Note: the PDK is modified. The flow below ran on ASAP7 with modified .lib files, in which the cells' delays, pin capacitances and power were randomly rescaled. The results are therefore not those of the original ASAP7. The other PDK files (.lef, .gds, wire RC) are unchanged.

## src/rtl/dm_bus_bridge.sv

```systemverilog
`default_nettype none
// ============================================================================
// Module      : dm_bus_bridge
// Description : Turns the core's single-cycle data-memory load/store into a
//               valid/ready request plus rvalid response bus transaction,
//               stalling the core until the access completes, then returns
//               load data and flags bus errors or timeouts.
// Revision    : 1.0 - initial release
// ============================================================================
module dm_bus_bridge #(
   parameter int ADDR_W  = 32,
   parameter int DATA_W  = 32,
   parameter int TIMEOUT = 255
) (
   input  logic              i_clk,
   input  logic              i_rst,
   input  logic [ADDR_W-1:0] i_DM_addr,
   input  logic [DATA_W-1:0] i_DM_wd,
   input  logic [3:0]        i_DM_wen,
   input  logic              i_DM_ren,
   output logic [DATA_W-1:0] o_DM_rd,
   output logic              o_stall,
   output logic              o_err,
   output logic              o_bus_valid,
   output logic [ADDR_W-1:0] o_bus_addr,
   output logic [DATA_W-1:0] o_bus_wdata,
   output logic [3:0]        o_bus_be,
   output logic              o_bus_we,
   input  logic              i_bus_ready,
   input  logic              i_bus_rvalid,
   input  logic [DATA_W-1:0] i_bus_rdata,
   input  logic              i_bus_err
);

   localparam int         CNT_W = (TIMEOUT < 1) ? 1 : $clog2(TIMEOUT + 1);

   localparam logic [1:0] S_IDLE = 2'd0;
   localparam logic [1:0] S_REQ  = 2'd1;
   localparam logic [1:0] S_RESP = 2'd2;
   localparam logic [1:0] S_DONE = 2'd3;

   logic [1:0]        r_state;
   logic [1:0]        w_next;
   logic [CNT_W-1:0]  r_cnt;
   logic [ADDR_W-1:0] r_addr;
   logic [DATA_W-1:0] r_wd;
   logic [3:0]        r_be;
   logic              r_we;
   logic              r_err;
   logic [DATA_W-1:0] r_rd;
   logic              w_req;
   logic              w_is_write;
   logic              w_timeout;

   assign w_is_write = |i_DM_wen;
   assign w_req      = i_DM_ren | w_is_write;
   // Last cycle allowed in REQ+RESP before the access is abandoned
   assign w_timeout  = (r_cnt >= CNT_W'(TIMEOUT - 1));

   // State register
   always_ff @(posedge i_clk or posedge i_rst) begin
      if (i_rst) r_state <= S_IDLE;
      else       r_state <= w_next;
   end

   // Next-state logic; a completing handshake beats a coincident timeout
   always_comb begin
      w_next = r_state;
      case (r_state)
         S_IDLE: if (w_req) w_next = S_REQ;
         S_REQ: begin
            if (i_bus_ready)    w_next = r_we ? S_DONE : S_RESP;
            else if (w_timeout) w_next = S_DONE;
         end
         S_RESP: if (i_bus_rvalid || w_timeout) w_next = S_DONE;
         default: w_next = S_IDLE;
      endcase
   end

   // Request capture, timeout counter, error latch and load data register
   always_ff @(posedge i_clk or posedge i_rst) begin
      if (i_rst) begin
         r_cnt  <= '0;
         r_addr <= '0;
         r_wd   <= '0;
         r_be   <= '0;
         r_we   <= 1'b0;
         r_err  <= 1'b0;
         r_rd   <= '0;
      end else begin
         case (r_state)
            S_IDLE: begin
               if (w_req) begin
                  r_addr <= i_DM_addr;
                  r_wd   <= i_DM_wd;
                  r_be   <= w_is_write ? i_DM_wen : 4'hF;
                  r_we   <= w_is_write;
                  r_err  <= 1'b0;
                  r_cnt  <= '0;
               end
            end
            S_REQ: begin
               if (r_cnt != {CNT_W{1'b1}}) r_cnt <= r_cnt + 1'b1;
               if (i_bus_ready) begin
                  if (r_we) r_err <= i_bus_err;
               end else if (w_timeout) begin
                  r_err <= 1'b1;
                  if (!r_we) r_rd <= '0;
               end
            end
            S_RESP: begin
               if (r_cnt != {CNT_W{1'b1}}) r_cnt <= r_cnt + 1'b1;
               if (i_bus_rvalid) begin
                  r_rd  <= i_bus_rdata;
                  r_err <= i_bus_err;
               end else if (w_timeout) begin
                  r_err <= 1'b1;
                  r_rd  <= '0;
               end
            end
            default: ;
         endcase
      end
   end

   // Handshake and core-facing strobes decoded from state; reset masks the stall
   always_comb begin
      o_bus_valid = 1'b0;
      o_stall     = 1'b0;
      o_err       = 1'b0;
      case (r_state)
         S_IDLE: o_stall = w_req & ~i_rst;
         S_REQ: begin
            o_bus_valid = 1'b1;
            o_stall     = 1'b1;
         end
         S_RESP: o_stall = 1'b1;
         default: o_err = r_err;
      endcase
   end

   assign o_bus_addr  = r_addr;
   assign o_bus_wdata = r_wd;
   assign o_bus_be    = r_be;
   assign o_bus_we    = r_we;
   assign o_DM_rd     = r_rd;

endmodule
`default_nettype wire

```

## config.mk

```make
export PLATFORM = asap7
export DESIGN_NAME = dm_bus_bridge
export DESIGN_NICKNAME = d
export VERILOG_FILES = /design/src/rtl/dm_bus_bridge.sv
export SDC_FILE = /design/constraint.sdc
export NUM_CORES = 1
export LEC_CHECK = 0
export BC_NLDM_LIB_FILES = /design/modified/asap7sc7p5t_AO_RVT_FF_nldm_211120.lib /design/modified/asap7sc7p5t_INVBUF_RVT_FF_nldm_220122.lib /design/modified/asap7sc7p5t_OA_RVT_FF_nldm_211120.lib /design/modified/asap7sc7p5t_SIMPLE_RVT_FF_nldm_211120.lib /design/modified/asap7sc7p5t_SEQ_RVT_FF_nldm_220123.lib
export BUFFER_PORTS_ARGS = -buffer_cell BUFx3_ASAP7_75t_R
export CELL_PAD_IN_SITES_DETAIL_PLACEMENT = 1
export CELL_PAD_IN_SITES_GLOBAL_PLACEMENT = 2
export CORE_MARGIN = 1
export CORE_UTILIZATION = 35
export CORNER = BC
export DETAILED_ROUTE_END_ITERATION = 6
export GPL_TIMING_DRIVEN = 0
export PLACE_DENSITY = 0.89
export SLEW_MARGIN = 25
export SYNTH_ARGS = -nofsm -noshare
export SYNTH_HDL_FRONTEND = slang
export SYNTH_SLANG_ARGS = --single-unit
```

## constraint.sdc

```tcl
# times in ps, capacitances in fF
create_clock -name i_clk -period 850 [get_ports i_clk]
set_input_delay 42.5 -clock i_clk [delete_from_list [all_inputs] [get_ports i_clk]]
set_output_delay 42.5 -clock i_clk [all_outputs]
set_load 1 [all_outputs]
```

## asap7_excerpts/config.mk

```make
# From asap7/config.mk (excerpt)
# The design's config.mk overrides what is set with ?=.
export DONT_USE_CELLS          = *x1p*_ASAP7* *xp*_ASAP7*
export DONT_USE_CELLS          += SDF* ICG*
export IO_PLACER_H             ?= M4
export IO_PLACER_V             ?= M5
export PLACE_DENSITY ?= 0.60
export MIN_ROUTING_LAYER       ?= M2
export MIN_CLK_ROUTING_LAYER   ?= M4
export MAX_ROUTING_LAYER       ?= M7
```

## asap7_excerpts/tech.lef

```lef
# From asap7/lef/asap7_tech_1x_201209.lef (excerpt)
LAYER M2
  TYPE ROUTING ;
  DIRECTION HORIZONTAL ;
  WIDTH 0.018 ;
  PITCH 0.045 0.036 ;
END M2
LAYER M3
  TYPE ROUTING ;
  DIRECTION VERTICAL ;
  PITCH 0.036 ;
  WIDTH 0.018 ;
END M3
LAYER M4
  TYPE ROUTING ;
  DIRECTION HORIZONTAL ;
  PITCH 0.048 ;
  WIDTH 0.024 ;
END M4
LAYER M5
  TYPE ROUTING ;
  DIRECTION VERTICAL ;
  PITCH 0.048 ;
  WIDTH 0.024 ;
END M5
LAYER M6
  TYPE ROUTING ;
  DIRECTION HORIZONTAL ;
  PITCH 0.064 ;
  WIDTH 0.032 ;
END M6
LAYER M7
  TYPE ROUTING ;
  DIRECTION VERTICAL ;
  PITCH 0.064 ;
  WIDTH 0.032 ;
  TYPE ROUTING ;
  DIRECTION VERTICAL ;
END M7
# From asap7/lef/asap7sc7p5t_28_R_1x_220121a.lef (excerpt)
SITE asap7sc7p5t
  CLASS CORE ;
  SIZE 0.054 BY 0.270 ;
END asap7sc7p5t
```

## asap7_excerpts/setRC.tcl

```tcl
# From asap7/setRC.tcl (excerpt)
# Resistance in kohm and capacitance in fF, per um of wire. Final timing uses extracted values instead.
set_layer_rc -layer M2 -resistance 4.62311E-02 -capacitance 1.84542E-01
set_layer_rc -layer M3 -resistance 3.63251E-02 -capacitance 1.53955E-01
set_layer_rc -layer M4 -resistance 2.03083E-02 -capacitance 1.89434E-01
set_layer_rc -layer M5 -resistance 1.93005E-02 -capacitance 1.71593E-01
set_layer_rc -layer M6 -resistance 1.18619E-02 -capacitance 1.76146E-01
set_layer_rc -layer M7 -resistance 1.25311E-02 -capacitance 1.47030E-01
set_wire_rc -signal -resistance 3.23151E-02 -capacitance 1.73323E-01
set_wire_rc -clock -resistance 5.13971E-02 -capacitance 1.44549E-01
```

## asap7_excerpts/modified/cells.lib

```liberty
/* modified .lib (not the original values) */
/* An excerpt, not the whole library; the values are the modified ones that the flow read. It holds,
   for a selection of cell families, the type with the most instances after synthesis of the first
   run. Some cells of the worst setup path after layout of the first run are included. Some of that
   path's arcs have their delay table, with only the index points near the path's slews and loads.
   Where several tables fit an arc's edges, the slowest sets its delay; tables that set no delay on
   this path are left out. Further tables are examples, with their first few index points only.
   Units and nominal conditions, the same in each file, are given once. Everything else is left out.
   */
/* /design/modified/asap7sc7p5t_AO_RVT_FF_nldm_211120.lib (modified) */
library (asap7sc7p5t_AO_RVT_FF_nldm_211120) {
  delay_model : table_lookup;
  capacitive_load_unit (1,ff);
  leakage_power_unit : "1pW";
  time_unit : "1ps";
  voltage_unit : "1V";
  nom_voltage : 0.77;
  lu_table_template (delay_template_7x7_x1) {
    variable_1 : input_net_transition;
    variable_2 : total_output_net_capacitance;
  }
  cell (AO21x1_ASAP7_75t_R) {
    area : 0.08748;
    pin (Y) {
      direction : output;
      function : "(A1 * A2) + (B)";
      timing () {
        related_pin : "B";
        timing_sense : positive_unate;
        timing_type : combinational;
        when : "(!A1 * A2)";
        cell_fall (delay_template_7x7_x1) {
          index_1 ("5, 10, 20");
          index_2 ("0.72, 1.44");
          values ( \
            "13.9369, 15.9671", \
            "14.9737, 17.0054", \
            "16.916, 18.968" \
          );
        }
      }
    }
    pin (A1) {
      direction : input;
      capacitance : 0.80601;
      rise_capacitance : 0.80601;
      fall_capacitance : 0.795076;
    }
    pin (A2) {
      direction : input;
      capacitance : 0.824425;
      rise_capacitance : 0.824425;
      fall_capacitance : 0.824201;
    }
    pin (B) {
      direction : input;
      capacitance : 0.824802;
      rise_capacitance : 0.814863;
      fall_capacitance : 0.824802;
    }
  }
  cell (AO32x1_ASAP7_75t_R) {
    area : 0.11664;
    leakage_power () {
      value : 43.7666;
    }
    pin (Y) {
      direction : output;
      function : "(A1 * A2 * A3) + (B1 * B2)";
    }
    pin (A1) {
      direction : input;
      capacitance : 0.722713;
      rise_capacitance : 0.716343;
      fall_capacitance : 0.722713;
    }
    pin (A2) {
      direction : input;
      capacitance : 0.610658;
      rise_capacitance : 0.610658;
      fall_capacitance : 0.606304;
    }
    pin (A3) {
      direction : input;
      capacitance : 0.672682;
      rise_capacitance : 0.672682;
      fall_capacitance : 0.667982;
    }
    pin (B1) {
      direction : input;
      capacitance : 0.631682;
      rise_capacitance : 0.630707;
      fall_capacitance : 0.631682;
    }
    pin (B2) {
      direction : input;
      capacitance : 0.576016;
      rise_capacitance : 0.576016;
      fall_capacitance : 0.569341;
    }
  }
}
/* /design/modified/asap7sc7p5t_INVBUF_RVT_FF_nldm_220122.lib (modified) */
library (asap7sc7p5t_INVBUF_RVT_FF_nldm_211120) {
  lu_table_template (delay_template_7x7_x1) {
    variable_1 : input_net_transition;
    variable_2 : total_output_net_capacitance;
  }
  cell (BUFx2_ASAP7_75t_R) {
    area : 0.0729;
    leakage_power () {
      value : 43.4893;
    }
    pin (Y) {
      direction : output;
      function : "A";
    }
    pin (A) {
      direction : input;
      capacitance : 0.588583;
      rise_capacitance : 0.588583;
      fall_capacitance : 0.58824;
    }
  }
  cell (BUFx3_ASAP7_75t_R) {
    area : 0.08748;
    pin (Y) {
      direction : output;
      function : "A";
      timing () {
        related_pin : "A";
        timing_sense : positive_unate;
        timing_type : combinational;
        cell_fall (delay_template_7x7_x1) {
          index_1 ("5, 10");
          index_2 ("1.44, 2.88");
          values ( \
            "13.6363, 15.44", \
            "15.4439, 17.2489" \
          );
        }
      }
    }
    pin (A) {
      direction : input;
      capacitance : 0.707383;
      rise_capacitance : 0.707233;
      fall_capacitance : 0.707383;
    }
  }
  cell (INVx1_ASAP7_75t_R) {
    area : 0.04374;
    leakage_power () {
      value : 26.093;
    }
    pin (Y) {
      direction : output;
      function : "!A";
      timing () {
        related_pin : "A";
        timing_sense : negative_unate;
        timing_type : combinational;
        cell_rise (delay_template_7x7_x1) {
          index_1 ("20, 40");
          index_2 ("2.88, 5.76");
          values ( \
            "16.235, 23.9147", \
            "21.6551, 30.9147" \
          );
        }
      }
    }
    pin (A) {
      direction : input;
      capacitance : 0.779436;
      rise_capacitance : 0.779393;
      fall_capacitance : 0.779436;
    }
  }
}
/* /design/modified/asap7sc7p5t_OA_RVT_FF_nldm_211120.lib (modified) */
library (asap7sc7p5t_OA_RVT_FF_nldm_211120) {
  lu_table_template (delay_template_7x7_x1) {
    variable_1 : input_net_transition;
    variable_2 : total_output_net_capacitance;
  }
  power_lut_template (power_template_7x7_x1) {
    variable_1 : input_transition_time;
    variable_2 : total_output_net_capacitance;
  }
  cell (OA21x2_ASAP7_75t_R) {
    area : 0.10206;
    leakage_power () {
      value : 66.3001;
    }
    pin (Y) {
      direction : output;
      function : "(A1 * B) + (A2 * B)";
      timing () {
        related_pin : "A1";
        timing_sense : positive_unate;
        timing_type : combinational;
        cell_rise (delay_template_7x7_x1) {
          index_1 ("5, 10");
          index_2 ("1.44, 2.88, 5.76");
          values ( \
            "23.6701, 27.5, 34.0601", \
            "25.8819, 29.7126, 36.2676" \
          );
        }
      }
      internal_power () {
        related_pin : "B";
        when : "(!A1 * A2)";
        rise_power (power_template_7x7_x1) {
          index_1 ("5, 10");
          index_2 ("1.44, 2.88, 5.76");
          values ( \
            "0.249843, 0.261405, 0.274289", \
            "0.243054, 0.253849, 0.267418" \
          );
        }
      }
    }
    pin (A1) {
      direction : input;
      capacitance : 0.667826;
      rise_capacitance : 0.65893;
      fall_capacitance : 0.667826;
    }
    pin (A2) {
      direction : input;
      capacitance : 0.700369;
      rise_capacitance : 0.700369;
      fall_capacitance : 0.700295;
    }
    pin (B) {
      direction : input;
      capacitance : 0.687227;
      rise_capacitance : 0.687227;
      fall_capacitance : 0.679592;
    }
  }
}
/* /design/modified/asap7sc7p5t_SIMPLE_RVT_FF_nldm_211120.lib (modified) */
library (asap7sc7p5t_SIMPLE_RVT_FF_nldm_250407) {
  lu_table_template (delay_template_7x7) {
    variable_1 : input_net_transition;
    variable_2 : total_output_net_capacitance;
  }
  power_lut_template (power_template_7x7) {
    variable_1 : input_transition_time;
    variable_2 : total_output_net_capacitance;
  }
  cell (AND2x2_ASAP7_75t_R) {
    area : 0.08748;
    cell_leakage_power : 49.3503;
    leakage_power () {
      value : 49.3503;
    }
    pin (Y) {
      direction : output;
      function : "(A * B)";
      timing () {
        related_pin : "A";
        timing_sense : positive_unate;
        timing_type : combinational;
        cell_rise (delay_template_7x7) {
          index_1 ("5, 10");
          index_2 ("1.44, 2.88");
          values ( \
            "15.8326, 18.5436", \
            "16.8894, 19.5978" \
          );
        }
      }
    }
    pin (A) {
      direction : input;
      capacitance : 0.689943;
      rise_capacitance : 0.689943;
      fall_capacitance : 0.676168;
    }
    pin (B) {
      direction : input;
      capacitance : 0.703953;
      rise_capacitance : 0.70289;
      fall_capacitance : 0.703953;
    }
  }
  cell (NAND2x1_ASAP7_75t_R) {
    area : 0.08748;
    cell_leakage_power : 41.623;
    leakage_power () {
      value : 41.623;
    }
    pin (Y) {
      direction : output;
      function : "(!A) + (!B)";
      timing () {
        related_pin : "A";
        timing_sense : negative_unate;
        timing_type : combinational;
        cell_rise (delay_template_7x7) {
          index_1 ("5, 10");
          index_2 ("0.72, 1.44, 2.88");
          values ( \
            "13.2609, 16.6848, 23.3403", \
            "16.0637, 19.508, 26.2088" \
          );
        }
      }
    }
    pin (A) {
      direction : input;
      capacitance : 1.52136;
      rise_capacitance : 1.52136;
      fall_capacitance : 1.47389;
    }
    pin (B) {
      direction : input;
      capacitance : 1.52358;
      rise_capacitance : 1.52131;
      fall_capacitance : 1.52358;
    }
  }
  cell (NOR2x1_ASAP7_75t_R) {
    area : 0.08748;
    cell_leakage_power : 30.2761;
    leakage_power () {
      value : 30.2761;
    }
    pin (Y) {
      direction : output;
      function : "(!A * !B)";
      timing () {
        related_pin : "A";
        timing_sense : negative_unate;
        timing_type : combinational;
        cell_fall (delay_template_7x7) {
          index_1 ("10, 20, 40");
          index_2 ("0.72, 1.44");
          values ( \
            "12.8814, 15.6204", \
            "16.3681, 19.8403", \
            "21.0696, 25.6389" \
          );
        }
      }
    }
    pin (A) {
      direction : input;
      capacitance : 1.23107;
      rise_capacitance : 1.18961;
      fall_capacitance : 1.23107;
    }
    pin (B) {
      direction : input;
      capacitance : 1.24773;
      rise_capacitance : 1.24773;
      fall_capacitance : 1.24552;
    }
  }
  cell (OR2x2_ASAP7_75t_R) {
    area : 0.08748;
    cell_leakage_power : 54.4675;
    leakage_power () {
      value : 54.4675;
    }
    pin (Y) {
      direction : output;
      function : "(A) + (B)";
      timing () {
        related_pin : "A";
        timing_sense : positive_unate;
        timing_type : combinational;
        cell_fall (delay_template_7x7) {
          index_1 ("20, 40");
          index_2 ("1.44, 2.88");
          values ( \
            "28.4582, 31.9459", \
            "33.3429, 36.9467" \
          );
        }
      }
      internal_power () {
        related_pin : "B";
        rise_power (power_template_7x7) {
          index_1 ("5, 10, 20");
          index_2 ("1.44, 2.88, 5.76");
          values ( \
            "0.399738, 0.419363, 0.437306", \
            "0.388246, 0.406872, 0.426001", \
            "0.373385, 0.3859, 0.402942" \
          );
        }
      }
    }
    pin (A) {
      direction : input;
      capacitance : 0.763578;
      rise_capacitance : 0.74681;
      fall_capacitance : 0.763578;
    }
    pin (B) {
      direction : input;
      capacitance : 0.760816;
      rise_capacitance : 0.760816;
      fall_capacitance : 0.760056;
    }
  }
  cell (TIEHIx1_ASAP7_75t_R) {
    area : 0.04374;
    cell_leakage_power : 0.371884;
    leakage_power () {
      value : 0.371884;
    }
    pin (H) {
      direction : output;
      function : "1";
    }
  }
  cell (XOR2x2_ASAP7_75t_R) {
    area : 0.16038;
    cell_leakage_power : 97.7864;
    leakage_power () {
      value : 97.7864;
    }
    pin (Y) {
      direction : output;
      function : "(A * !B) + (!A * B)";
      timing () {
        related_pin : "A";
        timing_sense : non_unate;
        timing_type : combinational;
        cell_rise (delay_template_7x7) {
          index_1 ("5, 10, 20");
          index_2 ("1.44, 2.88, 5.76");
          values ( \
            "34.0328, 37.8417, 44.3255", \
            "36.1946, 40.0096, 46.4921", \
            "39.9543, 43.7725, 50.259" \
          );
        }
      }
    }
    pin (A) {
      direction : input;
      capacitance : 0.955993;
      rise_capacitance : 0.88197;
      fall_capacitance : 0.955993;
    }
    pin (B) {
      direction : input;
      capacitance : 1.03847;
      rise_capacitance : 1.03847;
      fall_capacitance : 1.03219;
    }
  }
}
/* /design/modified/asap7sc7p5t_SEQ_RVT_FF_nldm_220123.lib (modified) */
library (asap7sc7p5t_SEQ_RVT_FF_nldm_220123) {
  lu_table_template (delay_template_7x7) {
    variable_1 : input_net_transition;
    variable_2 : total_output_net_capacitance;
  }
  power_lut_template (passive_power_template_7x1) {
    variable_1 : input_transition_time;
  }
  cell (DFFASRHQNx1_ASAP7_75t_R) {
    area : 0.37908;
    leakage_power () {
      value : 102.962;
    }
    pin (QN) {
      direction : output;
      function : "IQN";
      timing () {
        related_pin : "CLK";
        timing_sense : non_unate;
        timing_type : rising_edge;
        cell_fall (delay_template_7x7) {
          index_1 ("20, 40, 80");
          index_2 ("0.72, 1.44");
          values ( \
            "49.4367, 54.1764", \
            "54.4583, 59.194", \
            "61.1291, 65.859" \
          );
        }
      }
    }
    pin (CLK) {
      direction : input;
      capacitance : 0.523278;
      rise_capacitance : 0.523278;
      fall_capacitance : 0.523076;
      internal_power () {
        when : "(!D * !RESETN * !SETN * !QN)";
        rise_power (passive_power_template_7x1) {
          index_1 ("5, 10, 20");
          values ( \
            "0.20739, 0.204389, 0.201483" \
          );
        }
      }
    }
    pin (D) {
      direction : input;
      capacitance : 0.648366;
      rise_capacitance : 0.648366;
      fall_capacitance : 0.645331;
    }
    pin (RESETN) {
      direction : input;
      capacitance : 0.835025;
      rise_capacitance : 0.835025;
      fall_capacitance : 0.832315;
    }
    pin (SETN) {
      direction : input;
      capacitance : 1.21104;
      rise_capacitance : 1.20859;
      fall_capacitance : 1.21104;
    }
    ff (IQN,IQNN) {
      clear : "!SETN";
      clocked_on : "CLK";
      next_state : "!D";
      preset : "!RESETN";
    }
  }
}
```

The following results are with the modified .lib, not the original.
---- After elaboration in Yosys (flattened, before gate mapping) ----
Cells that the tools add are included.
word-level totals
  bits of input ports ..................... 106
  bits in registers ....................... 112
cells by class
  $lt $le $gt $ge ......................... 1
  bitwise gates (word level) .............. 3
  add/sub/neg operators ................... 1
  equality and inequality tests ........... 12
  reduce and logical (&&, ||, !) cells .... 13
  multiplexer cells ....................... 25
operators by type and width
  kind                                                                     count
  32-bit 2-to-1 mux                                                        5
  32-bit case mux with 2 select lines                                      1
  8-bit 2-to-1 mux                                                         2
  8-bit case mux with 2 select lines                                       1
  2-bit inequality test, second input constant                             5
  3-bit inequality test, second input constant                             3
  3-bit AND reduction                                                      3
  8-bit by 1-bit adder with 8-bit output, second input constant            1
  8-bit greater-or-equal comparator, second input constant                 1
  1-bit 2-to-1 mux                                                         8
  2-bit 2-to-1 mux                                                         4
  8-bit inequality test, second input constant                             1
  2-bit case mux with 3 select lines                                       1
  5-bit AND reduction                                                      1
  4-bit 2-to-1 mux                                                         1
  2-bit nonzero test                                                       2
  4-bit OR reduction                                                       1
  1-bit case mux with 3 select lines                                       1
  3-bit nonzero test                                                       1
  3-bit OR reduction                                                       1
  2-bit by 1-bit == test with 1-bit output, second input constant          1
  2-bit == test, second input constant                                     1
  2-bit logical NOT                                                        1
  2-bit by 1-bit inequality test with 1-bit output, second input constant  1
  7 further kinds                                                          7

---- Longest topological paths before layout ----
Gate-level depths: netlist of the first run.
  word-level depth ........................ 4
  mapped depth ............................ 7

---- Least setup slack after synthesis of the first run ----
No wires, ideal clock.
  kind .................................... in2out
  start point ............................. in i_rst
  end point ............................... out o_stall
  arrival ................................. 323.6 ps
  setup slack ............................. 483.9 ps
  stages on the path ...................... 2
  required time ........................... 807.5 ps
  cell sequence ........................... INVx1 -> AO21x1
between the ends
  cells in the longest elaborated chain, start to end .. 3
ends and longest elaborated chain
  what                                line  source
  from (decl)                         16    input logic i_rst,
  1-bit NOT                           132   S_IDLE: o_stall = w_req & ~i_rst;
  1-bit AND                           132
  1-bit case mux with 2 select lines  131   case (r_state)
  to (decl)                           22    output logic o_stall,
No other way between the ends.

---- Final worst setup path of the first run ----
  start point ............................. reg r_state[0]
  end point ............................... out o_stall
between the ends
  cells in the longest elaborated chain, start to end .. 3
  elaborated cells between the ends (all ways) .. 5
ends and longest elaborated chain
  what                                                                              line  source
  from (decl)                                                                       42    logic [1:0] r_state;
  from (signal assigned)                                                            63    else r_state <= w_next;
  2-bit == test / 2-bit by 1-bit == test with 1-bit output (equally long branches)  131
  2-bit OR reduction (no source line)                                               n/a
  1-bit case mux with 2 select lines *                                              131
Mark *: on every way between the ends. The rest lies on a longest branch, timed or not.

---- Cells and area after synthesis of the first run, for the excerpt's cell types ----
instances and area
  cell                           count  area (µm²)
  DFFASRHQNx1                    112    42.457
  INVx1                          112    4.899
  OR2x2                          68     5.949
  OA21x2                         65     6.634
  AO32x1                         33     3.849
  BUFx2                          19     1.385
  BUFx3                          6      0.525
  AND2x2                         5      0.437
  AO21x1                         3      0.262
  NOR2x1                         3      0.262
  XOR2x2                         2      0.321
  NAND2x1                        2      0.175
  TIEHIx1                        1      0.044
  types not in the excerpt (15)  35     4.272
  total                          466    71.471

---- Worst setup path after layout of the first run, arc by arc ----
With extracted wires. A load is pins plus wire; the timer also models wire resistance, so a delay can differ from the table's value at that load.
start of the path
  kind .................................... reg2out
  launch clock arrival .................... 56.0 ps
arc by arc
  cell         pins       edges         wire delay to the input (ps)  input slew (ps)  load (fF)  arc delay (ps)  arrival at the output (ps)
  DFFASRHQNx1  CLK to QN  rise to fall  0.0                           26.0             0.69       50.7            106.7
  BUFx2        A to Y     fall to fall  0.1                           16.8             9.39       29.9            136.7
  INVx1        A to Y     fall to rise  1.3                           31.9             3.56       21.4            159.5
  NOR2x1       A to Y     rise to fall  0.1                           28.7             1.38       22.0            181.6
  BUFx2        A to Y     fall to fall  0.0                           24.9             9.60       33.0            214.6
  OR2x2        A to Y     fall to fall  1.0                           32.3             1.99       32.8            248.3
  AO21x1       B to Y     fall to fall  0.2                           14.1             1.07       16.7            265.2
  BUFx3        A to Y     fall to fall  0.1                           9.9              1.35       15.2            280.6
at the end point
  arrival ................................. 280.8 ps
  required time ........................... 807.5 ps
  setup slack ............................. 526.7 ps

The following results are with the modified .lib, not the original.
==> impl_metrics.env, run 1 <==
export IMPL_syn_avg_cell_area_um2=0.153
export IMPL_die_area_um2=265
export IMPL_status="finished, final reports clean"
export IMPL_vias_per_cell=5.95
export IMPL_route_layer_m2_wl_um=652
export IMPL_diodes=0
export IMPL_cp_slowest_cell="DFFASRHQNx1"
export IMPL_slowest_delay_ps=51
export IMPL_worstSetupStartpointType="flop"
export IMPL_yosysWarnings=1
export IMPL_synthFlopType="DFFASRHQNx1"
export IMPL_max_clock_path_buffers=2
export IMPL_grtUsageTotal_pct=8.64
export IMPL_wirelength_um=1880
export IMPL_io_pins=210
export IMPL_r2r_setup_slack_ps=551
export IMPL_die_h_um=16.3
export IMPL_cts_resized_gates=0
export IMPL_grt_pass1_vias=5737
export IMPL_synth_area_um2=71.5
export IMPL_dr_wl_m3_um=916
export IMPL_maxCapViolations=0
export IMPL_cp_top_family="buffers and inverters"
export IMPL_num_fill_cells=1437
export IMPL_drive_gt1_share_pct=52.0
export IMPL_place_ws_ps=548
export IMPL_cp_common_cell="BUFx2"
export IMPL_worstHoldPathType="primary input to asynchronous set/reset pin"
export IMPL_globalRoute_totalOverflow=0
export IMPL_max_freq_ghz=3.09
export IMPL_seq_area_frac_synth_pct=59.4
export IMPL_core_area_um2=200
export IMPL_numCtsBuffers=9
export IMPL_synthTopCellsByArea="DFFASRHQNx1 59%, OA21x2 9.3%, OR2x2 8.3%"
export IMPL_path_max_fanout=10
export IMPL_routedWlPerCell_um=1.99
export IMPL_path_cells="BUFx2 -> INVx1 -> NOR2x1 -> BUFx2 -> OR2x2 -> AO21x1 -> BUFx3"
export IMPL_max_slew_margin_rel_pct=64.5
export IMPL_drt_iter0_markers=140
export IMPL_async_flop_share_pct=100
export IMPL_critPathBufInv=4
export IMPL_endpoint="o_stall"
export IMPL_setup_slack_ps=527
export IMPL_p_leak_nw=27.9
export IMPL_cp_startpoint="r_state[0]"
export IMPL_htreeDepth=3
export IMPL_portBuffers=208
export IMPL_final_nets=941
export IMPL_rows=52
export IMPL_yosysTopAreaCell="DFFASRHQNx1"
export IMPL_worstSetupPathType="flop to primary output"
export IMPL_cts_sinks=112
export IMPL_crit_required_ps=808
export IMPL_critical_path_arrival_ps=281
export IMPL_worstRegToRegCells=6
export IMPL_yosysUniqueCellTypes=28
export IMPL_ys_ff_latch=112
export IMPL_cp_num_cells=7
export IMPL_clk_pin_slew_ps=27
export IMPL_synth_top_area_share_pct=59.4
export IMPL_tightest_slew_ps=114
export IMPL_place_congestion=0.555
export IMPL_tns_ps=0
export IMPL_grt_max_degree=44
export IMPL_tritoncts="built"
export IMPL_grt_pass1_wl_um=2940
export IMPL_power_density_nw_per_um2=8230
export IMPL_clk_insertion_delay_late_ps=57
export IMPL_drc=0
export IMPL_postRouteAntennaNets=0
export IMPL_die_width_um=16.3
export IMPL_ys_top_cells_by_count="112 x DFFASRHQNx1, 112 x INVx1, 68 x OR2x2, 65 x OA21x2, 33 x AO32x1"
export IMPL_hold_viol=0
export IMPL_cp_end_kind="primary output"
export IMPL_synthToLayoutAreaGrowth_pct=43.9
export IMPL_cts_root_buf="BUFx4"
export IMPL_peakVddDrop_mv=1.62
export IMPL_m4_length_um=144
export IMPL_syn_inst=466
export IMPL_dp_hpwl_um=1470
export IMPL_setup_viol=0
export IMPL_first_pass_iters=4
export IMPL_vias=5616
export IMPL_finalCriticalPeriod_ps=323
export IMPL_r2r_end="o_DM_rd[11]"
export IMPL_floorplan_initialDensity_pct=35.7
export IMPL_maxSlewViolCount=0
export IMPL_r2r_start="r_cnt[2]"
export IMPL_post_route_period_util_pct=38.0
export IMPL_layout_cells_non_filler=944
export IMPL_fin_skew_ps=4.51
export IMPL_fin_total_pwr_uw=846
export IMPL_rsz0062_at_grt="false"
export IMPL_dp_cells=891
## logic make-up after synthesis
kind of cell	Yosys count	share of synthesized area [%]
other	1	0.0612
buffers and inverters	141	10.2
xor gates and xnor gates	3	0.673
and+or+nand+nor	94	12.0
DFF	112	59.4
AOI/OAI and AO/OA	115	17.7
## state kept, by name, indices dropped and copies added, names as in the netlist
signal,count
r_state,2
o_bus_addr,32
o_DM_rd,32
r_err,1
o_bus_be,4
o_bus_we,1
o_bus_wdata,32
r_cnt,8
## layout by cell type, fill, tap and decap left out, types with 2 or more instances in the layout
cell / synthesis / layout
AND3x1: 5 / 5
NOR2x1: 3 / 3
AND2x2: 5 / 5
NAND2x1: 2 / 2
BUFx4: 0 / 9
OA211x2: 2 / 2
OR3x1: 3 / 3
INVx1: 112 / 111
OR2x2: 68 / 68
AOI22x1: 5 / 5
OAI21x1: 4 / 4
BUFx4f: 3 / 3
BUFx2: 19 / 57
AO32x1: 33 / 33
AO21x1: 3 / 3
TIEHIx1: 1 / 112
OR4x1: 5 / 5
DFFASRHQNx1: 112 / 112
OA21x2: 65 / 65
BUFx16f: 0 / 4
XOR2x2: 2 / 2
BUFx3: 6 / 214
INVx4: 0 / 3
## worst min-delay path by stage
| stage | endpoint | cells past startpoint | slack (ps) | from |
|---|---|---|---|---|
| 2_1_floorplan | o_bus_be[0] | 2 | 43 | i_DM_wen[0] |
| 5_1_grt | o_DM_rd[27] | 3 | 3 | i_bus_rdata[27] |
| 3_5_place_dp | o_bus_be[0] | 1 | 47 | o_bus_be[0] |
| 4_1_cts | o_DM_rd[27] | 3 | 5 | i_bus_rdata[27] |
| 6_report | o_bus_wdata[0] | 3 | 3 | i_rst |
| 3_3_place_gp | o_bus_be[3] | 1 | 47 | o_bus_be[3] |
## power by group
| part | switching, mW | internal (mW) | leakage, nW | total (mW) |
|---|---|---|---|---|
| clock | 0.0705 | 0.0359 | 0.873 | 0.106 |
| combinational | 0.246 | 0.250 | 19.9 | 0.496 |
| sequential | 0.0357 | 0.208 | 7.16 | 0.244 |
## tightest hold or removal path: stages
cell and delay, ps:
BUFx2 12, BUFx3 14, INVx3 30
## metrics by stage
step / cell area (um^2) / hold slack [ps] / utilization [%]
final: 103 / 2.86 / 51.4
after detailed placement: 98.2 / 46.9 / 49.1
after global placement: 97.6 / 46.6 / 48.7
after floorplan: 76.3 / 43.2 / -
after CTS: 103 / 4.53 / 51.4
after global routing: 103 / 2.59 / 51.4
## layout make-up
class                           instances  area, um^2  share of cell area, %
Sequential cell                       112        42.5                   41.3
Multi-Input combinational cell        212        21.7                   21.1
Timing Repair Buffer                  247        21.5                   20.9
Inverter                              112        4.93                   4.79
Tie cell                              112        4.90                   4.76
Tap cell                              104        3.03                   2.95
Buffer                                 29        2.41                   2.34
Clock buffer                           12        1.63                   1.59
Clock inverter                          4       0.321                  0.312
## routing by layer
layer	part of all wire (%)	vias to the layer above	track usage [%]
M1	-	2100	-
M4	7.7	156	2.81
M5	8.7	0	4.51
M2	35	3019	17.6
M6	0	0	0
M3	49	341	17.6
M7	0	-	0
## timing repair
action	in CTS	in global routing
setup buffers	0	0
hold buffers	37	0
hold endpoints to repair	71	0
(Power assumes the default switching activity.)
==> inputs of run 2 (changes only) <==
--- a/config.mk
+++ b/config.mk
@@ -10,11 +10,11 @@
 export CELL_PAD_IN_SITES_DETAIL_PLACEMENT = 1
 export CELL_PAD_IN_SITES_GLOBAL_PLACEMENT = 2
 export CORE_MARGIN = 1
-export CORE_UTILIZATION = 35
+export CORE_UTILIZATION = 32
 export CORNER = BC
 export DETAILED_ROUTE_END_ITERATION = 6
 export GPL_TIMING_DRIVEN = 0
-export PLACE_DENSITY = 0.89
+export PLACE_DENSITY = 0.83
 export SLEW_MARGIN = 25
 export SYNTH_ARGS = -nofsm -noshare
 export SYNTH_HDL_FRONTEND = slang
==> constraint.sdc (replaced) <==
# times in ps, capacitances in fF
create_clock -name i_clk -period 310 [get_ports i_clk]
set_input_delay 15.5 -clock i_clk [delete_from_list [all_inputs] [get_ports i_clk]]
set_output_delay 15.5 -clock i_clk [all_outputs]
set_load 1 [all_outputs]
The following results are with the modified .lib, not the original.
==> impl_metrics.env, run 2 (synthesized netlist as in run 1, its figures left out) <==
export IMPL_path_max_fanout=10
export IMPL_die_width_um=16.9
export IMPL_r2r_start="r_cnt[2]"
export IMPL_setup_slack_ps=16.7
export IMPL_worstSetupStartpointType="flop"
export IMPL_cts_root_buf="BUFx4"
export IMPL_peakVddDrop_mv=4.34
export IMPL_fin_total_pwr_mw=2.35
export IMPL_max_clock_path_buffers=2
export IMPL_postRouteAntennaNets=0
export IMPL_max_freq_ghz=3.41
export IMPL_finalCriticalPeriod_ps=293
export IMPL_diodes=0
export IMPL_crit_required_ps=295
export IMPL_die_h_um=16.9
export IMPL_status="finished, final reports clean"
export IMPL_htreeDepth=3
export IMPL_num_fill_cells=1590
export IMPL_maxCapViolations=0
export IMPL_worstSetupPathType="flop to primary output"
export IMPL_cp_end_kind="primary output"
export IMPL_grtUsageTotal_pct=9.06
export IMPL_drt_iter0_markers=147
export IMPL_tritoncts="built"
export IMPL_final_common_cell="BUFx2"
export IMPL_multi_input_area_um2=21.7
export IMPL_clk_pin_slew_ps=29
export IMPL_worstRegToRegCells=6
export IMPL_post_route_period_util_pct=94.6
export IMPL_maxSlewViolCount=0
export IMPL_rows=55
export IMPL_grt_pass1_wl_um=3340
export IMPL_place_ws_ps=12.7
export IMPL_max_slew_margin_rel_pct=75.2
export IMPL_hold_path_depth=4
export IMPL_fin_util_pct=51.9
export IMPL_rsz0062_at_grt="false"
export IMPL_globalRoute_totalOverflow=0
export IMPL_r2r_setup_slack_ps=18
export IMPL_tns_ps=0
export IMPL_setup_viol=0
export IMPL_portBuffers=208
export IMPL_worstHoldPathType="primary input to flop"
export IMPL_whs_endpoint="o_bus_addr[27]"
export IMPL_drc=0
export IMPL_clk_insertion_delay_late_ps=58
export IMPL_io_pins=210
export IMPL_wirelength_um=2170
export IMPL_vias=6415
export IMPL_synthToLayoutAreaGrowth_pct=60.7
export IMPL_r2r_end="o_DM_rd[11]"
export IMPL_routedWlPerCell_um=1.95
export IMPL_layout_common_cells="218 x BUFx2, 214 x BUFx3, 112 x DFFASRHQNx1, 112 x TIEHIx1, 111 x INVx1"
export IMPL_seq_area_um2=42.5
export IMPL_hold_viol=0
export IMPL_fin_skew_ps=4.97
export IMPL_numCtsBuffers=9
export IMPL_grt_max_degree=41
export IMPL_core_area_um2=221
export IMPL_tightest_slew_ps=79.3
export IMPL_cp_startpoint="r_state[0]"
export IMPL_cts_sinks=112
export IMPL_final_nets=1104
export IMPL_place_congestion=0.542
export IMPL_dp_hpwl_um=1440
export IMPL_floorplan_initialDensity_pct=32.3
export IMPL_first_pass_iters=4
export IMPL_vias_per_cell=5.76
export IMPL_grt_pass1_vias=6655
export IMPL_hold_start="i_DM_addr[27]"
export IMPL_power_density_nw_per_um2=20500
export IMPL_die_area_um2=287
export IMPL_critical_path_arrival_ps=278
export IMPL_drive_gt1_share_pct=59.9
export IMPL_p_leak_nw=31.4
## run 2: cell types whose count changed in the layout (fill, tap and decap cells not counted), sizes merged
cell / change
BUF: +160
INV: +3
## run 2: final cells by class
| cell class | instances | share of cell area (%) |
|---|---|---|
| clock buffers | 9 | 0.800 |
| clock inverters | 7 | 0.546 |
| well taps | 110 | 2.79 |
| flip-flops and latches | 112 | 37.0 |
| tie cells | 112 | 4.27 |
| inverters | 112 | 4.29 |
| multi-input cells | 212 | 18.9 |
| repair buffers | 410 | 29.3 |
| plain buffers | 29 | 2.09 |
## run 2: critical path: stages, from the launching register on
cell,delay [ps]
DFFASRHQNx1,51
BUFx2,30
INVx1,21
NOR2x1,22
BUFx2,32
OR2x2,32
AO21x1,16
BUFx3,14
## run 2: layer usage
metal / wire length (um) / vias up / part of all wire [%] / track usage, %
M7: 0 / - / 0 / 0
M4: 144 / 161 / 6.6 / 2.41
M5: 139 / 0 / 6.4 / 3.83
M3: 1150 / 372 / 53 / 20.2
M6: 0 / 0 / 0 / 0
M1: - / 2426 / - / -
M2: 727 / 3456 / 34 / 17.7
## run 2: how the worst max path moves through the flow
stage,endpoint
after floorplan,o_DM_rd[0]
after global placement,o_DM_rd[6]
after detailed placement,o_DM_rd[11]
after CTS,o_DM_rd[11]
after global routing,o_stall
final,o_stall
## run 2: what timing repair did
action | in CTS | in global routing
hold buffers | 181 | 18
gates resized for setup | 0 | 1
endpoints found under the hold margin | 173 | 18
setup buffers | 0 | 0
endpoints found under the setup margin | 0 | 30
## run 2: through the flow
step	cells	hold slack [ps]	instance area [um^2]
after floorplan	577	16.2	76.3
after global placement	895	30.1	97.7
after detailed placement	898	24.9	98.7
after CTS	1095	0.932	113
after global routing	1113	0.0606	115
final	1113	4.04	115
## run 2: report_power, final
part	switching [mW]	internal [mW]	leakage (nW)	total (mW)
logic	0.701	0.715	23.6	1.42
registers	0.0991	0.570	7.16	0.669
clock network	0.204	0.0645	0.721	0.269
total	1.00	1.35	31.4	2.35
==> inputs of run 3 (changes only) <==
--- a/config.mk
+++ b/config.mk
@@ -14,7 +14,7 @@
 export CORNER = BC
 export DETAILED_ROUTE_END_ITERATION = 6
 export GPL_TIMING_DRIVEN = 0
-export PLACE_DENSITY = 0.83
+export PLACE_DENSITY_LB_ADDON = 0.3
 export SLEW_MARGIN = 25
 export SYNTH_ARGS = -nofsm -noshare
 export SYNTH_HDL_FRONTEND = slang
The following results are with the modified .lib, not the original.
==> impl_metrics.env, run 3 (synthesized netlist as in run 1, its figures left out) <==
export IMPL_worstHoldPathType="primary input to flop"
export IMPL_status="finished, final reports clean"
export IMPL_p_leak_nw=31.1
export IMPL_vias=6297
export IMPL_whs_ps=3.24
export IMPL_whs_endpoint="o_bus_wdata[5]"
export IMPL_final_common_cell="BUFx3"
export IMPL_r2r_start="r_cnt[1]"
export IMPL_fin_total_pwr_mw=2.34
export IMPL_maxCapViolations=0
export IMPL_tns_ps=0
export IMPL_clk_pin_slew_ps=29
export IMPL_grt_use_m4_pct=2.58
export IMPL_layout_common_cells="215 x BUFx3, 212 x BUFx2, 112 x DFFASRHQNx1, 112 x TIEHIx1, 111 x INVx1"
export IMPL_clk_insertion_delay_late_ps=58
export IMPL_cp_slowest_cell="DFFASRHQNx1"
export IMPL_die_width_um=16.9
export IMPL_grt_util_m2_pct=18.6
export IMPL_hold_path_depth=4
export IMPL_r2r_end="o_DM_rd[6]"
export IMPL_cp_common_cell="BUFx3"
export IMPL_fin_util_pct=51.6
export IMPL_postRouteAntennaNets=0
export IMPL_synthToLayoutAreaGrowth_pct=59.8
export IMPL_cp_end_kind="primary output"
export IMPL_critical_path_arrival_ps=275
export IMPL_numCtsBuffers=9
export IMPL_wirelength_um=2130
export IMPL_path_cells="BUFx2 -> INVx1 -> NOR2x1 -> BUFx3 -> OR2x2 -> AO21x1 -> BUFx3"
export IMPL_rows=55
export IMPL_crit_required_ps=295
export IMPL_grt_pass1_vias=6577
export IMPL_worstSetupPathType="flop to primary output"
export IMPL_drt_iter0_markers=148
export IMPL_post_route_period_util_pct=93.8
export IMPL_die_area_um2=287
export IMPL_core_area_um2=221
export IMPL_worstRegToRegCells=6
export IMPL_globalRoute_totalOverflow=0
export IMPL_max_freq_ghz=3.44
export IMPL_setup_viol=0
export IMPL_hold_start="i_DM_wd[5]"
export IMPL_tritoncts="built"
export IMPL_r2r_setup_slack_ps=21
export IMPL_cts_root_buf="BUFx4"
export IMPL_worstSetupStartpointType="flop"
export IMPL_use_m3_pct=19.4
export IMPL_slowest_delay_ps=51
export IMPL_diodes=0
export IMPL_finalCriticalPeriod_ps=291
export IMPL_seq_area_um2=42.5
export IMPL_path_max_fanout=10
export IMPL_grt_busiest_layer="M3"
export IMPL_postCtsSetupBuffers=0
export IMPL_routedWlPerCell_um=1.93
export IMPL_io_pins=210
export IMPL_place_congestion=0.538
export IMPL_grtUsageTotal_pct=9.04
export IMPL_hold_viol=0
export IMPL_dp_hpwl_um=1430
export IMPL_floorplan_initialDensity_pct=32.3
export IMPL_tightest_slew_ps=111
export IMPL_fin_skew_ps=5.46
export IMPL_vias_per_cell=5.69
export IMPL_die_h_um=16.9
export IMPL_drive_gt1_share_pct=59.7
export IMPL_max_slew_margin_rel_pct=65.4
export IMPL_first_pass_iters=3
export IMPL_portBuffers=208
export IMPL_peakVddDrop_mv=4.55
export IMPL_rsz0062_at_grt="false"
export IMPL_grt_max_degree=44
export IMPL_final_area_um2=114
export IMPL_drc=0
export IMPL_num_fill_cells=1628
export IMPL_cts_sinks=112
export IMPL_multi_input_area_um2=21.7
export IMPL_grt_pass1_wl_um=3330
export IMPL_htreeDepth=3
export IMPL_final_nets=1098
export IMPL_max_clock_path_buffers=2
export IMPL_power_density_nw_per_um2=20500
export IMPL_dpl_instance_area_um2=98.4
export IMPL_maxSlewViolCount=0
## run 3: cell types whose count changed in the layout (fill, tap and decap cells not counted)
cell / previous run / this run
BUFx2: 218 / 212
INVx4: 0 / 3
BUFx4f: 3 / 5
INVx6: 2 / 0
BUFx16f: 3 / 2
BUFx3: 214 / 215
INVx2: 2 / 1
INVx3: 2 / 1
INVx5: 2 / 1
## run 3: worst max-delay path by stage
stage                     startpoint          end  cells after the start
final                     r_state[0]      o_stall                      7
after global routing      r_state[0]      o_stall                      7
after CTS                 r_state[0]      o_stall                      7
after detailed placement    r_cnt[1]   o_DM_rd[8]                      6
after global placement      r_cnt[1]  o_DM_rd[11]                      6
after floorplan             r_cnt[1]   o_DM_rd[0]                      6
## run 3: what timing repair did
item | CTS | global route
setup endpoints to repair | 0 | 27
resized for setup | 0 | 2
hold buffers | 181 | 13
hold endpoints to repair | 130 | 13
## run 3: metrics by stage
stage	setup WS (ps)	instances
2_1_floorplan	41.9	577
6_report	19.3	1107
3_5_place_dp	15.1	897
4_1_cts	9.61	1094
5_1_grt	5.77	1107
3_3_place_gp	18.9	895
## run 3: cell type report
class                      count  area share, %
buffer                        29           2.12
clock inverter                 5          0.370
inverter                     112           4.32
clock buffer                  11           1.01
tap                          110           2.81
tie                          112           4.29
sequential                   112           37.2
timing repair buffer         404           28.9
multi-input combinational    212           19.0
## run 3: routing by layer
layer | vias up | wire, um
M1 | 2414 | -
M2 | 3371 | 744
M3 | 358 | 1090
M4 | 150 | 164
M5 | 4 | 137
M6 | 0 | 0
M7 | - | 0
## run 3: critical path: cells and delay by family (launching register included)
family,cells,cell delay [ps]
flops,1,51
simple gates,2,54
compound gates,1,16
buf+inv,4,96
## run 3: report_power, final
| part | internal (mW) | switching [mW] | leakage (nW) | total, mW |
|---|---|---|---|---|
| clock network | 0.0692 | 0.193 | 0.677 | 0.262 |
| registers | 0.570 | 0.0997 | 7.16 | 0.669 |
| logic | 0.714 | 0.697 | 23.3 | 1.41 |
